[src/rtl/bloom_line_scheduler.sv]
// bloom_line_scheduler: arbitrates insert/query requests onto the Bloom line SRAM,
// runs one read-age-modify-write per request, and owns the bucket/loop time base.
module bloom_line_scheduler #(
  parameter int DATA_WIDTH      = 72,
  parameter int NUM_BUCKETS     = 12,
  parameter int BUCKET_SZ       = 4,
  parameter int BLOOM_INIT_POS  = 16,
  parameter int BITS_SHIFT      = $clog2(NUM_BUCKETS),
  parameter int ADDR_WIDTH      = 10,
  parameter int CLKS_PER_BUCKET = 1000,
  localparam int BIT_W          = $clog2(BUCKET_SZ),
  localparam int LOOP_W         = BLOOM_INIT_POS - BITS_SHIFT
) (
  input  logic                  clk,
  input  logic                  reset_n,
  input  logic                  ins_valid,
  output logic                  ins_ready,
  input  logic [ADDR_WIDTH-1:0] ins_addr,
  input  logic [BIT_W-1:0]      ins_bit,
  output logic                  ins_done,
  input  logic                  qry_valid,
  output logic                  qry_ready,
  input  logic [ADDR_WIDTH-1:0] qry_addr,
  input  logic [BIT_W-1:0]      qry_bit,
  output logic                  qry_done,
  output logic                  qry_hit,
  output logic                  mem_rd_en,
  output logic [ADDR_WIDTH-1:0] mem_addr,
  input  logic [DATA_WIDTH-1:0] mem_rd_data,
  input  logic                  mem_rd_vld,
  output logic                  mem_wr_en,
  output logic [DATA_WIDTH-1:0] mem_wr_data,
  output logic [DATA_WIDTH-1:0] age_data,
  input  logic [DATA_WIDTH-1:0] age_result,
  output logic [BITS_SHIFT-1:0] cur_bucket_op,
  output logic [LOOP_W-1:0]     cur_loop_op
);

  localparam int TICK_W     = $clog2(CLKS_PER_BUCKET);
  localparam int NUM_SLICES = (DATA_WIDTH - BLOOM_INIT_POS) / BUCKET_SZ;
  localparam logic [DATA_WIDTH-1:0] ONE = DATA_WIDTH'(1);

  typedef enum logic [2:0] {S_IDLE, S_RD, S_WAIT, S_UPD, S_WR} state_t;

  typedef struct packed {
    logic                  is_qry;
    logic [ADDR_WIDTH-1:0] addr;
    logic [BIT_W-1:0]      bsel;
  } op_t;

  state_t                state_q, state_d;
  op_t                   op_q, op_d;
  logic [TICK_W-1:0]     tick_q, tick_d;
  logic [BITS_SHIFT-1:0] bucket_q, bucket_d, bucket_op_q, bucket_op_d;
  logic [LOOP_W-1:0]     loop_q, loop_d, loop_op_q, loop_op_d;
  logic [DATA_WIDTH-1:0] age_q, age_d, line_q, line_d;
  logic                  hit_q, hit_d, prio_q, prio_d, run_q;
  logic                  gnt_ins, gnt_qry, slice_hit;

  assign age_data      = age_q;
  assign cur_bucket_op = bucket_op_q;
  assign cur_loop_op   = loop_op_q;

  // Free-running time base: tick -> bucket -> loop, independent of the FSM.
  always_comb begin
    tick_d   = tick_q + TICK_W'(1);
    bucket_d = bucket_q;
    loop_d   = loop_q;
    if (tick_q == TICK_W'(CLKS_PER_BUCKET - 1)) begin
      tick_d = '0;
      if (bucket_q == BITS_SHIFT'(NUM_BUCKETS - 1)) begin
        bucket_d = '0;
        loop_d   = loop_q + LOOP_W'(1);
      end else begin
        bucket_d = bucket_q + BITS_SHIFT'(1);
      end
    end
  end

  // Round-robin grant in IDLE; prio_q=0 favours insert. run_q keeps readys low until out of reset.
  always_comb begin
    gnt_ins = 1'b0;
    gnt_qry = 1'b0;
    if (state_q == S_IDLE && run_q) begin
      if (ins_valid && qry_valid) begin
        gnt_ins = ~prio_q;
        gnt_qry = prio_q;
      end else begin
        gnt_ins = ins_valid;
        gnt_qry = qry_valid;
      end
    end
  end

  // FSM next state: one read-age-modify-write per accepted request.
  always_comb begin
    state_d = state_q;
    case (state_q)
      S_IDLE:  if (gnt_ins || gnt_qry) state_d = S_RD;
      S_RD:    state_d = S_WAIT;
      S_WAIT:  if (mem_rd_vld) state_d = S_UPD;
      S_UPD:   state_d = S_WR;
      S_WR:    state_d = S_IDLE;
      default: state_d = S_IDLE;
    endcase
  end

  // FSM outputs: memory strobes and done pulses are decoded from the state alone.
  always_comb begin
    ins_ready   = gnt_ins;
    qry_ready   = gnt_qry;
    mem_rd_en   = 1'b0;
    mem_wr_en   = 1'b0;
    mem_addr    = '0;
    mem_wr_data = '0;
    ins_done    = 1'b0;
    qry_done    = 1'b0;
    qry_hit     = 1'b0;
    case (state_q)
      S_RD: begin
        mem_rd_en = 1'b1;
        mem_addr  = op_q.addr;
      end
      S_WR: begin
        mem_wr_en   = 1'b1;
        mem_addr    = op_q.addr;
        mem_wr_data = line_q;
        ins_done    = ~op_q.is_qry;
        qry_done    = op_q.is_qry;
        qry_hit     = op_q.is_qry & hit_q;
      end
      default: ;
    endcase
  end

  // Datapath: latch request and time on accept, capture read data, age and modify the line.
  always_comb begin
    op_d        = op_q;
    bucket_op_d = bucket_op_q;
    loop_op_d   = loop_op_q;
    age_d       = age_q;
    line_d      = line_q;
    hit_d       = hit_q;
    prio_d      = prio_q;
    slice_hit   = 1'b0;
    // Query hit looks at the same bit position in every slice of the aged line.
    for (int k = 0; k < NUM_SLICES; k++)
      slice_hit = slice_hit |
        (|(age_result & (ONE << (BLOOM_INIT_POS + k * BUCKET_SZ + int'(op_q.bsel)))));
    if (gnt_ins || gnt_qry) begin
      op_d.is_qry = gnt_qry;
      op_d.addr   = gnt_qry ? qry_addr : ins_addr;
      op_d.bsel   = gnt_qry ? qry_bit : ins_bit;
      bucket_op_d = bucket_q;
      loop_op_d   = loop_q;
      prio_d      = gnt_ins;
    end
    if (state_q == S_WAIT && mem_rd_vld) age_d = mem_rd_data;
    if (state_q == S_UPD) begin
      hit_d  = op_q.is_qry & slice_hit;
      line_d = age_result;
      // Inserts land in the newest slice, which sits at the MSB end.
      if (!op_q.is_qry)
        line_d = age_result | (ONE << (DATA_WIDTH - BUCKET_SZ + int'(op_q.bsel)));
    end
  end

  // FSM state register.
  always_ff @(posedge clk or negedge reset_n) begin
    if (!reset_n) state_q <= S_IDLE;
    else          state_q <= state_d;
  end

  // Time base and datapath registers; reset abandons any operation in flight.
  always_ff @(posedge clk or negedge reset_n) begin
    if (!reset_n) begin
      run_q       <= 1'b0;
      tick_q      <= '0;
      bucket_q    <= '0;
      loop_q      <= '0;
      op_q        <= '0;
      bucket_op_q <= '0;
      loop_op_q   <= '0;
      age_q       <= '0;
      line_q      <= '0;
      hit_q       <= 1'b0;
      prio_q      <= 1'b0;
    end else begin
      run_q       <= 1'b1;
      tick_q      <= tick_d;
      bucket_q    <= bucket_d;
      loop_q      <= loop_d;
      op_q        <= op_d;
      bucket_op_q <= bucket_op_d;
      loop_op_q   <= loop_op_d;
      age_q       <= age_d;
      line_q      <= line_d;
      hit_q       <= hit_d;
      prio_q      <= prio_d;
    end
  end

endmodule

[config.mk]
export PLATFORM = ihp-sg13g2
export DESIGN_NAME = bloom_line_scheduler
export DESIGN_NICKNAME = d
export VERILOG_FILES = /design/src/rtl/bloom_line_scheduler.sv
export SDC_FILE = /design/constraint.sdc
export NUM_CORES = 1
export LEC_CHECK = 0
export ABC_AREA = 1
export BUFFER_PORTS_ARGS = -buffer_cell sg13g2_buf_2
export CORE_ASPECT_RATIO = 1.1
export CORE_MARGIN = 20
export CORE_UTILIZATION = 54
export CTS_CLUSTER_DIAMETER = 30
export DETAILED_ROUTE_END_ITERATION = 12
export GPL_TIMING_DRIVEN = 0
export PLACE_DENSITY = 0.84
export SKIP_CTS_REPAIR_TIMING = 1
export SKIP_LAST_GASP = 1
export SLEW_MARGIN = 20
export SYNTH_ARGS = -nofsm -noshare
export SYNTH_HDL_FRONTEND = slang
export SYNTH_SLANG_ARGS = --single-unit
[constraint.sdc]
create_clock -name clk -period 2.15 [get_ports clk]
set_clock_uncertainty 0.1 [all_clocks]
set_input_delay 0.645 -clock clk [delete_from_list [all_inputs] [get_ports clk]]
set_output_delay 0.645 -clock clk [all_outputs]
set_load 0.1 [all_outputs]
Word-level counts from Yosys, hierarchy flattened. Index checks and enable logic that the tools add are counted.

Bits in registers: 205.

Add/sub/neg operators: 17. Equality and inequality tests: 8. Shift operators: 14. Muxes and demuxes: 19. Bitwise gates (word level): 32. Reductions and logical operators: 22.

Operator list (number): AND 72 bit (14); OR reduction 72 bit (14); left shift 1 x 7 -> 72 bit (first input constant) (8); left shift 1 x 6 -> 72 bit (first input constant) (4); 2-to-1 mux 72 bit (2); left shift 1 x 8 -> 72 bit (first input constant) (2); OR 72 bit (1); adder 6 x 2 -> 7 bit (first input constant) (8); 2-to-1 mux 10 bit (3); adder 5 x 2 -> 6 bit (first input constant) (4); adder 7 x 2 -> 8 bit (first input constant) (2); OR 1 bit (13); adder 12 x 1 -> 12 bit (second input constant) (1); case mux 3 bit (4 select lines) (1); adder 10 x 1 -> 10 bit (second input constant) (1); == test 10 bit (second input constant) (1); 2-to-1 mux 1 bit (9); == test 3 x 2 -> 1 bit (second input constant) (2); 2-to-1 mux 3 bit (2); adder 4 x 1 -> 4 bit (second input constant) (1); == test 4 bit (second input constant) (1); 2-to-1 mux 4 bit (1); AND reduction 2 bit (2); == test 3 x 1 -> 1 bit (second input constant) (1); other kinds (10) (14).

Longest topological paths before layout. Gate-level depths: netlist (run 1).

Depth after elaboration: 18. Depth in mapped cells: 10. Gate-level depth less buffers: 8.

Least setup slack after synthesis (run 1). Ideal clock, no wire load.

Kind: register to output. From: register state_q[2]. To: output qry_hit. Data arrival time: 2.546 ns. Data required time: 1.405 ns. Path slack: -1.141 ns. Cell stages (with the launch flop): 6. Buffers on the path: 0. Cell sequence: dfrbpq_1 > inv_1 > nor3_1 > inv_1 > nor2_1 > and2_1.

Cells in the longest elaborated chain, start to end: 2.

Ends and longest elaborated chain: start: declaration (line 51) `state_t state_q, state_d;`; start signal: assignment (line 171) `else state_q <= state_d;`; == test 3 bit (line 119) `case (state_q)`; 2-to-1 mux 1 bit (line 119); end: declaration (line 26) `output logic qry_hit,`.

Every way passes these cells.

Worst setup path in the final report (run 1).
From: register state_q[2]. To: output mem_wr_data[18].

Cells in the longest elaborated chain, start to end: 2.

Ends and longest elaborated chain: == test 3 bit (line 119); 2-to-1 mux 72 bit (line 119); end: declaration (line 32) `output logic [DATA_WIDTH-1:0] mem_wr_data,`.

Every way passes these cells.

==> Flow_metrics.wiki, run 1 <==
{| class="wikitable"
! Metric !! Value
|-
| Run status || completed
|-
| Synth cell types || 29
|-
| Final Non-Filler Cells || 1299
|-
| Placement Rows || 46
|-
| Maximum clock path buffer count || 3
|-
| Critical path type || reg -> out
|-
| Area of the die || 44900 um2
|-
| Core area || 28400 um2
|-
| Worst Max-Slew Pin Slew || 0.273 ns
|-
| Max-cap violations || 0
|-
| IR Drop Worst-Case VDD || 8500 uV
|-
| Number of nets with antenna violations after detailed routing || 0
|-
| Number of well taps || 0
|-
| Via/cell ratio || 6.16
|-
| Worst-case setup slack after placement || -0.178 ns
|-
| Area overhead of the layout relative to synthesis || 50.9%
|-
| First-pass GRT wire length || 63.9 mm
|-
| Router iterations before antenna repair || 5
|-
| Endpoints failing hold || 0
|-
| Number of design rule violations left after detail routing || 0
|-
| Antenna Cells || 0
|-
| TritonCTS sink count || 205
|-
| Height of the die || 220 um
|-
| WP data required || 1.40 ns
|-
| Number of antenna violations at the first check in global routing || 0
|-
| Final worst-path setup slack || 0.0364 ns
|-
| CTS tree || built
|-
| Synthesized cell area || 15900 um2
|-
| Number of cells on the worst reg-to-reg path || 13
|-
| Number of nets in the layout || 1438
|-
| Root Buffer Master || sg13g2_buf_8
|-
| H-tree depth || 3
|-
| Pin count of the biggest net entering global routing || 9
|-
| Register area share after synthesis || 63.0%
|-
| CP Capture Type || output pin
|-
| Boundary Pins || 350
|-
| Synth Area per Inst || 20.4 um2
|-
| Horizontal extent of the die || 204 um
|-
| First DRT Iteration DRCs || 524
|-
| Layer carrying the most global-route usage || Metal2
|-
| Time the final worst path needs with I/O delays and setup || 2.11 ns
|-
| Vias in the first global route || 7963
|-
| Final setup vio count || 0
|-
| Total Routing Usage GR || 12.8%
|-
| Skew-Pair Late Insertion Delay || 0.31 ns
|-
| Overall power consumption || 0.0212 W
|-
| Overflow left after global routing || 0
|-
| Metal4 Usage GRT || 0.771%
|-
| Pwr dens || 883 nW/um2
|-
| Number of filler instances in the final layout || 816
|-
| Type of the tightest min-delay check || reg -> reg
|-
| Worst hold-check slack || 0.179 ns
|-
| Total half-perimeter wirelength after legalization and detailed placement || 34.2 mm
|-
| Routed length per instance || 37.0 um
|-
| Synthesis Warnings || 1
|-
| Placed insts || 1202
|-
| Pins over their fanout limit || 0
|-
| LEAKAGE || 566 nW
|-
| Number of buffer cells added on primary ports || 349
|-
| Aggregate routed wire length || 48.1 mm
|-
| Metal2 Resource Use GR || 33.6%
|-
| Metal3 global-route usage || 18.7%
|-
| Count of pins over their slew limit || 0
|-
| Final period util || 98.3%
|-
| Rel. slew slack || 89.1%
|-
| Proportion of layout cells with a drive suffix above 1 || 44.0%
|-
| Fmax achieved || 0.473 GHz
|-
| GP Congestion || 0.619
|-
| #FFs+latches synth || 205
|-
| Synth Instances || 783
|-
| DR vias || 7997
|-
| Synth Net Count || 956
|-
| Starting density of the core || 56.2%
|-
| Min-Delay Path Depth || 1
|-
| Clock-pin slew of the registers on the worst-case setup and hold paths || 0.02 ns
|-
| Endpoint arrival time on the critical path || 1.37 ns
|-
| Kind of launch point of the worst setup path || register
|-
| Worst Path Max Fanout || 8
|-
| Total clock buffers created by CTS || 54
|}
[placed cells by master (no fill, tap or decap), types with 59 or more instances in the layout]
cell / synthesis / final
sg13g2_nor2b_2: 2 / 80
sg13g2_buf_1: 22 / 81
sg13g2_nor2_1: 75 / 69
sg13g2_dfrbpq_1: 205 / 203
sg13g2_buf_16: 0 / 59
sg13g2_mux2_1: 106 / 106
sg13g2_buf_8: 2 / 72
sg13g2_inv_1: 77 / 81
sg13g2_a21oi_1: 65 / 65
sg13g2_buf_2: 11 / 305
[final timing paths]
kind,start,end,slack [ns]
max,state_q[2],mem_wr_data[18],0.04
min,loop_q[11],loop_q[11],0.18
max reg2reg,state_q[2],op_q[9],0.21
min reg2reg,loop_q[11],loop_q[11],0.18
max in group asynchronous,reset_n,cur_loop_op[2],0.33
min in group asynchronous,reset_n,tick_q[5],0.75
[power breakdown]
part           internal [W]  switching [W]  total, W
clock               0.00409        0.00160   0.00569
sequential          0.00726       0.000576   0.00784
combinational       0.00249        0.00521   0.00770
[critical path, cell delays in order (launching register included)]
cell and delay (ns):
sg13g2_dfrbpq_2 0.19, sg13g2_inv_2 0.03, sg13g2_nor3_2 0.13, sg13g2_inv_2 0.08, sg13g2_buf_8 0.11, sg13g2_buf_16 0.09, sg13g2_buf_16 0.08, sg13g2_buf_8 0.10
sg13g2_nor2b_2 0.06, sg13g2_buf_4 0.18
[flip-flops by register name, summed over array words and instances, names as in the netlist]
| signal | count |
|---|---|
| age_data | 72 |
| bucket_q | 4 |
| cur_bucket_op | 4 |
| cur_loop_op | 12 |
| hit_q | 1 |
| line_q | 72 |
| loop_q | 12 |
| op_q | 13 |
| prio_q | 1 |
| run_q | 1 |
| state_q | 3 |
| tick_q | 10 |
[per-layer routing]
layer | vias to the layer above | routed length [um]
Metal5 | - | 13
Metal4 | 2 | 3230
Metal2 | 3865 | 25700
Metal3 | 372 | 19200
Metal1 | 3758 | -
[cells by family after synthesis]
family	share of synthesized area [%]
buffers and inverters	4.96
XOR/XNOR	1.09
AND/OR/NAND/NOR	13.6
other	0.0455
AO/OA/AOI/OAI	5.11
flip-flops	63.0
multiplexers	12.2
[cells in the mapped netlist, drive strengths merged]
cell / n / area share, %
nand4: 11 / 0.75
inv: 80 / 2.8
a21o: 1 / 0.080
nand2: 34 / 1.6
xnor2: 8 / 0.73
o21ai: 5 / 0.28
mux2: 107 / 12
and2: 1 / 0.057
dfrbpq: 205 / 63
a221oi: 1 / 0.091
nor3: 15 / 1.0
a21oi: 65 / 3.7
nor2: 77 / 3.6
xor2: 4 / 0.36
a22oi: 14 / 0.95
nand3: 28 / 1.6
nor2b: 87 / 5.0
tiehi: 1 / 0.046
buf: 38 / 2.2
or2: 1 / 0.057
[per-stage QoR]
step,TNS (ns),instance area (um2),util (%)
2_1_floorplan,-4.61,16500,-
3_3_place_gp,-248.99,19600,69.2
3_5_place_dp,-5.46,20100,71.0
4_1_cts,-24.70,23100,81.2
5_1_grt,-0.122,24100,84.8
6_report,0,24100,84.8
[layout make-up]
type	count	area, um2	share of cell area [%]
flip-flops and latches	205	10000	41.8
multi-input cells	459	5420	22.5
repair buffers	426	4670	19.4
clock buffers	69	2740	11.4
plain buffers	38	557	2.32
inverters	80	445	1.85
clock inverters	21	174	0.724
tie cells	1	7.26	0.0302
(Power assumes the default switching activity.)
==> inputs of run 2 (changes only) <==
--- a/config.mk
+++ b/config.mk
@@ -5,7 +5,7 @@
 export SDC_FILE = /design/constraint.sdc
 export NUM_CORES = 1
 export LEC_CHECK = 0
-export ABC_AREA = 1
+export ABC_AREA = 0
 export BUFFER_PORTS_ARGS = -buffer_cell sg13g2_buf_2
 export CORE_ASPECT_RATIO = 1.1
 export CORE_MARGIN = 20
==> run 2 against run 1 <==
The run now ends with negative setup slack unresolved; core utilization decreased by 3.0 points; global-route usage decreased by 0.91 points; flip-flop and latch count unchanged; combinational power decreased by 14%; cell count decreased by 8.8%; non-clock buffer count decreased by 3; clock power increased by 2%; die area increased by 0.38%; sequential power decreased by 0.5%; critical endpoint is now mem_wr_data[21].
==> Flow_metrics.wiki, run 2 <==
{| class="wikitable"
! Metric !! Value
|-
| Critical path buffer and inverter count || 6
|-
| Family of cells with the greatest summed delay on the critical path || buffers and inverters
|-
| Via/cell ratio || 6.20
|-
| DR vias || 7352
|-
| Endpoint with the worst hold slack || loop_q[11]
|-
| Synth Net Count || 844
|-
| Number of filler instances in the final layout || 859
|-
| Cell type with the largest total area after synthesis || sg13g2_dfrbpq_1
|-
| Fmax achieved || 0.462 GHz
|-
| Unrepaired setup endpoints after global routing || yes
|-
| Pin count of the biggest net entering global routing || 9
|-
| Time the final worst path needs with I/O delays and setup || 2.16 ns
|-
| Aggregate routed wire length || 46.5 mm
|-
| Logic pwr share || 32.7%
|-
| Reg2reg end || age_data[5]
|-
| Synth Area per Inst || 23.9 um2
|-
| Worst r2r src || state_q[1]
|-
| Fraction of power consumed by the clock network || 28.6%
|-
| Overflow left after global routing || 0
|-
| Starting density of the core || 55.1%
|-
| Routed length per instance || 39.3 um
|-
| Boundary Pins || 350
|-
| Final period util || 101%
|-
| Root Buffer Master || sg13g2_buf_8
|-
| Maximum clock path buffer count || 3
|-
| Placement Rows || 47
|-
| Endpoint arrival time on the critical path || 1.42 ns
|-
| Antenna Cells || 0
|-
| Synth Instances || 671
|-
| Slack of the worst reg-to-reg path || 0.34 ns
|-
| Total clock buffers created by CTS || 56
|-
| Switching share of power || 32.8%
|-
| Run status || complete, but fails checks
|-
| Area overhead of the layout relative to synthesis || 48.5%
|-
| Synthesized cell area || 16000 um2
|-
| Max-cap violations || 0
|-
| Number of design rule violations left after detail routing || 0
|-
| Critical Path Most Common Cell || sg13g2_buf_8
|-
| Core area || 29100 um2
|-
| Portion of total power attributed to sequential cells || 38.6%
|-
| Number of nets with antenna violations after detailed routing || 0
|-
| Top post-synthesis cells by count || 205 x sg13g2_dfrbpq_1, 160 x sg13g2_mux2_1, 93 x sg13g2_and2_1
|-
| Violations in the final reports || negative setup slack
|-
| Area of the die || 45100 um2
|-
| Final setup vio count || 7
|-
| Hold Startpoint || loop_q[11]
|-
| Worst Path Max Fanout || 8
|-
| Count of pins over their slew limit || 0
|-
| Area share of the largest cell type after synthesis || 62.7%
|-
| Total Routing Usage GR || 11.9%
|-
| Critical-path cell list || buf_8 > nor2_1 > nand2_2 > inv_4 > buf_8 > buf_2 > buf_8 > and2_1 > buf_8
|-
| Type of the tightest min-delay check || reg -> reg
|-
| Pwr dens || 849 nW/um2
|-
| Leading cell types in the layout, fill and taps excluded || 298 x sg13g2_buf_2, 205 x sg13g2_dfrbpq_1, 160 x sg13g2_mux2_1
|-
| Synth cell types || 34
|-
| Most frequent standard cell in the layout excluding fill and tap cells || sg13g2_buf_2
|-
| Number of antenna violations at the first check in global routing || 0
|-
| Synthesis Warnings || 1
|-
| First DRT Iteration DRCs || 425
|-
| Worst Max-Slew Pin Slew || 0.367 ns
|-
| Min-Delay Path Depth || 1
|-
| IR Drop Worst-Case VDD || 11100 uV
|-
| Worst-case setup slack after placement || -0.170 ns
|-
| Router iterations before antenna repair || 4
|-
| Number of buffer cells added on primary ports || 349
|-
| Number of well taps || 0
|-
| Kind of launch point of the worst setup path || register
|-
| Number of cells on the worst reg-to-reg path || 7
|-
| LEAKAGE || 629 nW
|-
| Cell with the most instances after synthesis || sg13g2_dfrbpq_1
|-
| Psw || 0.00663 W
|-
| Number of nets in the layout || 1322
|-
| Vias in the first global route || 7371
|-
| Rel. slew slack || 85.4%
|-
| Clock-pin slew of the registers on the worst-case setup and hold paths || 0.02 ns
|-
| #FFs+latches synth || 205
|-
| CTS tree || built
|-
| TritonCTS sink count || 205
|-
| Slowest cell on the critical path || sg13g2_dfrbpq_1
|-
| Placed insts || 1086
|-
| Most used flip-flop cell after synthesis || sg13g2_dfrbpq_1
|-
| Final worst-path setup slack || -0.0144 ns
|-
| Register area share after synthesis || 62.7%
|-
| GP Congestion || 0.616
|-
| Pins over their fanout limit || 0
|-
| Internal power || 0.0136 W
|-
| Height of the die || 221 um
|-
| H-tree depth || 3
|-
| First-pass GRT wire length || 59.5 mm
|-
| CP Capture Type || output pin
|-
| Horizontal extent of the die || 204 um
|-
| Proportion of layout cells with a drive suffix above 1 || 41.6%
|-
| Final Non-Filler Cells || 1185
|-
| Peak per-stage delay on the critical path || 0.18 ns
|-
| Endpoints failing hold || 0
|-
| WP data required || 1.40 ns
|-
| Skew-Pair Late Insertion Delay || 0.31 ns
|-
| Total half-perimeter wirelength after legalization and detailed placement || 32.2 mm
|-
| Critical path type || reg -> out
|-
| Leading post-synthesis cells by cell area || sg13g2_dfrbpq_1 63%, sg13g2_mux2_1 18%, sg13g2_and2_1 5.3%
|}
## run 2: cell types whose count changed in the layout (fill, tap and decap cells not counted), moves of 10 or more
cell,before,now
sg13g2_a21oi_1,65,5
sg13g2_and2_1,0,90
sg13g2_buf_1,81,65
sg13g2_buf_8,72,96
sg13g2_inv_1,81,33
sg13g2_mux2_1,106,160
sg13g2_nand2_1,33,8
sg13g2_nand3_1,28,6
sg13g2_nor2_1,69,16
sg13g2_nor2b_2,80,0
sg13g2_nor4_1,0,10
sg13g2_o21ai_1,5,16
## run 2: worst register-to-register path: cells and delay by family, from the launching register on
kind	cells	stage delay, ns
muxes	1	0.24
and+or+nand+nor	2	0.36
DFF	1	0.24
buffers and inverters	4	0.73
## run 2: worst max path at each step
stage | startpoint | endpoint | slack, ns | cells after the start
after detailed placement | ins_valid | ins_ready | -0.17 | 6
after floorplan | state_q[0] | mem_addr[0] | -0.05 | 6
after global placement | reset_n | line_q[6] | -1.28 | 1
after CTS | state_q[0] | mem_wr_data[35] | -0.50 | 9
after global routing | state_q[0] | mem_addr[8] | -0.09 | 10
final | state_q[0] | mem_wr_data[21] | -0.01 | 9
## run 2: final cells by class
cell class | instances | area, um2 | share of cell area (%)
buffer | 41 | 528 | 2.22
clock buffer | 72 | 2810 | 11.8
clock inverter | 22 | 158 | 0.664
inverter | 25 | 142 | 0.595
multi-input combinational | 399 | 5350 | 22.5
sequential | 205 | 10000 | 42.2
tie | 1 | 7.26 | 0.0305
timing repair buffer | 420 | 4750 | 20.0
## run 2: metal layers
layer   global-route usage (%)  share of wire, %  vias up  routed length [um]
Metal1                       -                 -     3497                   -
Metal2                    30.5                54     3572               25200
Metal3                    18.1                41      279               19100
Metal4                   0.563               4.8        4                2220
Metal5                       0             0.030        -                  14
## run 2: logic make-up (layout without fill, tap and decap cells)
family	count (synthesis)	after routing	synth area share (%)
flops	205	205	62.7
simple gates	180	180	10.9
mux	160	160	18.1
buf+inv	66	580	3.94
compound gates	37	37	2.33
xor+xnor	22	22	1.99
other cells	1	1	0.0453
## run 2: power by group through the flow
stage / Combinational (W) / Clock, W / Sequential (W)
after detailed placement: 0.00614 / 0 / 0.00774
after floorplan: 0.00246 / 0 / 0.00993
after global placement: 0.00595 / 0 / 0.00774
final: 0.00661 / 0.00578 / 0.00780
after global routing: 0.00683 / 0.00593 / 0.00790
after CTS: 0.00618 / 0.00575 / 0.00775
## run 2: stage by stage
stage | TNS [ns] | utilization (%) | total power, W | cell area (um2) | hold slack, ns
after floorplan | -0.472 | - | 0.0124 | 16000 | 0.160
after global placement | -248.98 | 66.0 | 0.0137 | 19200 | 0.173
after detailed placement | -5.77 | 67.6 | 0.0139 | 19700 | 0.174
after CTS | -29.40 | 77.8 | 0.0197 | 22600 | 0.189
after global routing | -2.96 | 81.8 | 0.0207 | 23800 | 0.204
final | -0.0598 | 81.8 | 0.0202 | 23800 | 0.182
==> inputs of run 3 (changes only) <==
--- a/config.mk
+++ b/config.mk
@@ -14,6 +14,7 @@
 export DETAILED_ROUTE_END_ITERATION = 12
 export GPL_TIMING_DRIVEN = 0
 export PLACE_DENSITY = 0.84
+export REMOVE_ABC_BUFFERS = 1
 export SKIP_CTS_REPAIR_TIMING = 1
 export SKIP_LAST_GASP = 1
 export SLEW_MARGIN = 20
==> run 3 against run 2 <==
The run now ends clean; critical path depth is 3 lower; sequential share of layout area is 2.1 points higher; global-route usage is 0.58 points lower; wire length is 13% lower; core utilization is 3.9 points lower; register-to-register slack worse by 0.15 ns; clock power is 4.7% lower; non-clock buffer count is 21 lower; highest routed layer unchanged.
==> Flow_metrics.wiki, run 3 (synthesized netlist as in run 2, its figures left out) <==
{| class="wikitable"
! Metric !! Value
|-
| Hold Startpoint || line_q[70]
|-
| Final worst-path setup slack || 0.0592 ns
|-
| Number of buffer cells added on primary ports || 349
|-
| Fraction of power consumed by the clock network || 28.4%
|-
| First DRT Iteration DRCs || 263
|-
| Psw || 0.00634 W
|-
| Pwr dens || 858 nW/um2
|-
| Number of well taps || 0
|-
| Endpoints failing hold || 0
|-
| CTS tree || built
|-
| Type of the tightest min-delay check || reg -> reg
|-
| Number of nets in the layout || 1297
|-
| TritonCTS sink count || 205
|-
| Routed length per instance || 35.1 um
|-
| CP Capture Type || output pin
|-
| Critical-path cell list || buf_2 > and2_1 > nor4_2 > buf_2 > buf_4 > buf_4
|-
| Antenna Cells || 0
|-
| Pin count of the biggest net entering global routing || 9
|-
| Logic pwr share || 31.6%
|-
| Root Buffer Master || sg13g2_buf_8
|-
| Unrepaired setup endpoints after global routing || yes
|-
| Leading cell types in the layout, fill and taps excluded || 304 x sg13g2_buf_2, 203 x sg13g2_dfrbpq_1, 160 x sg13g2_mux2_1
|-
| Aggregate routed wire length || 40.6 mm
|-
| Area of the die || 45100 um2
|-
| H-tree depth || 3
|-
| WP data required || 1.40 ns
|-
| Proportion of layout cells with a drive suffix above 1 || 39.5%
|-
| Run status || completed
|-
| Rel. slew slack || 88.6%
|-
| Total half-perimeter wirelength after legalization and detailed placement || 30.4 mm
|-
| Endpoint arrival time on the critical path || 1.35 ns
|-
| Portion of total power attributed to sequential cells || 40.0%
|-
| Worst hold-check slack || 0.181 ns
|-
| Pins over their fanout limit || 0
|-
| Worst-case setup slack after placement || -0.175 ns
|-
| Max-cap violations || 0
|-
| Kind of launch point of the worst setup path || primary input
|-
| Overflow left after global routing || 0
|-
| Min-Delay Path Depth || 2
|-
| Most frequent standard cell in the layout excluding fill and tap cells || sg13g2_buf_2
|-
| Summed negative setup slack over all endpoints || 0 ns
|-
| Placement Rows || 47
|-
| Final setup vio count || 0
|-
| Total Routing Usage GR || 11.3%
|-
| Count of pins over their slew limit || 0
|-
| Core area || 29100 um2
|-
| Router iterations before antenna repair || 5
|-
| Skew-Pair Late Insertion Delay || 0.31 ns
|-
| Time the final worst path needs with I/O delays and setup || 2.09 ns
|-
| Reg2reg end || age_data[27]
|-
| Number of cells on the worst reg-to-reg path || 8
|-
| Clock-pin slew of the registers on the worst-case setup and hold paths || 0.02 ns
|-
| Total clock buffers created by CTS || 52
|-
| Peak per-stage delay on the critical path || 0.17 ns
|-
| LEAKAGE || 655 nW
|-
| Internal power || 0.0131 W
|-
| Number of nets with antenna violations after detailed routing || 0
|-
| First-pass GRT wire length || 57.2 mm
|-
| Height of the die || 221 um
|-
| Fmax achieved || 0.478 GHz
|-
| Via/cell ratio || 5.94
|-
| GP Congestion || 0.612
|-
| Worst r2r src || state_q[1]
|-
| Slowest cell on the critical path || sg13g2_buf_4
|-
| Boundary Pins || 350
|-
| Worst Path Max Fanout || 8
|-
| Maximum clock path buffer count || 3
|-
| Endpoint with the worst hold slack || line_q[70]
|-
| Starting density of the core || 55.1%
|-
| Switching share of power || 32.6%
|-
| Horizontal extent of the die || 204 um
|-
| DR vias || 6868
|-
| Critical path type || in -> out
|-
| Slack of the worst reg-to-reg path || 0.19 ns
|-
| Number of design rule violations left after detail routing || 0
|-
| Number of antenna violations at the first check in global routing || 0
|-
| IR Drop Worst-Case VDD || 16300 uV
|-
| Area overhead of the layout relative to synthesis || 41.5%
|-
| Final period util || 97.2%
|-
| Worst Max-Slew Pin Slew || 0.285 ns
|-
| Vias in the first global route || 7213
|}
run 3: changes by cell type in the layout (fill, tap and decap cells not counted), moves of 3 or more:
cell and change:
sg13g2_buf_1 +9, sg13g2_buf_2 +6, sg13g2_buf_4 +27, sg13g2_buf_8 -67
sg13g2_inv_2 -3, sg13g2_inv_4 +3
run 3: stage by stage:
stage                     utilization, %  instances  cell area (um2)  total power [W]
after floorplan                        -        630            15500           0.0125
after global placement              64.3        979            18700           0.0139
after detailed placement            66.5       1068            19300           0.0137
after CTS                           76.2       1155            22200           0.0193
after global routing                77.9       1157            22700           0.0200
final                               77.9       1157            22700           0.0194
run 3: worst max path at each step:
stage | start | endpoint | slack, ns
detailed placement | mem_rd_vld | age_data[27] | -0.18
global route | state_q[0] | mem_addr[9] | -0.03
finish | qry_valid | ins_ready | 0.06
floorplan | state_q[0] | mem_addr[0] | -0.56
CTS | state_q[0] | mem_addr[5] | -0.39
global placement | reset_n | line_q[12] | -1.26
run 3: final cells by class:
type | instances | area (um2)
Inverter | 25 | 142
Multi-Input combinational cell | 399 | 5340
Clock buffer | 67 | 2670
Tie cell | 1 | 7.26
Timing Repair Buffer | 440 | 4300
Clock inverter | 20 | 158
Fill cell | 995 | 6410
Sequential cell | 205 | 10000
run 3: metal layers:
metal	vias to the layer above	wire, um	GRT usage, %
Metal4	3	1190	0.148
Metal5	-	17	0
Metal2	3302	21900	29.4
Metal1	3429	-	-
Metal3	134	17500	17.2
run 3: power by group through the flow:
stage / registers (W) / clock network (W) / logic, W
after floorplan: 0.00994 / 0 / 0.00253
after global placement: 0.00776 / 0 / 0.00611
after detailed placement: 0.00777 / 0 / 0.00595
after CTS: 0.00777 / 0.00552 / 0.00598
after global routing: 0.00789 / 0.00569 / 0.00638
final: 0.00778 / 0.00551 / 0.00615
run 3: worst max-delay path, delay by kind of cell:
kind / cells / cell delay, ns
buf+inv: 4 / 0.48
simple gates: 2 / 0.21
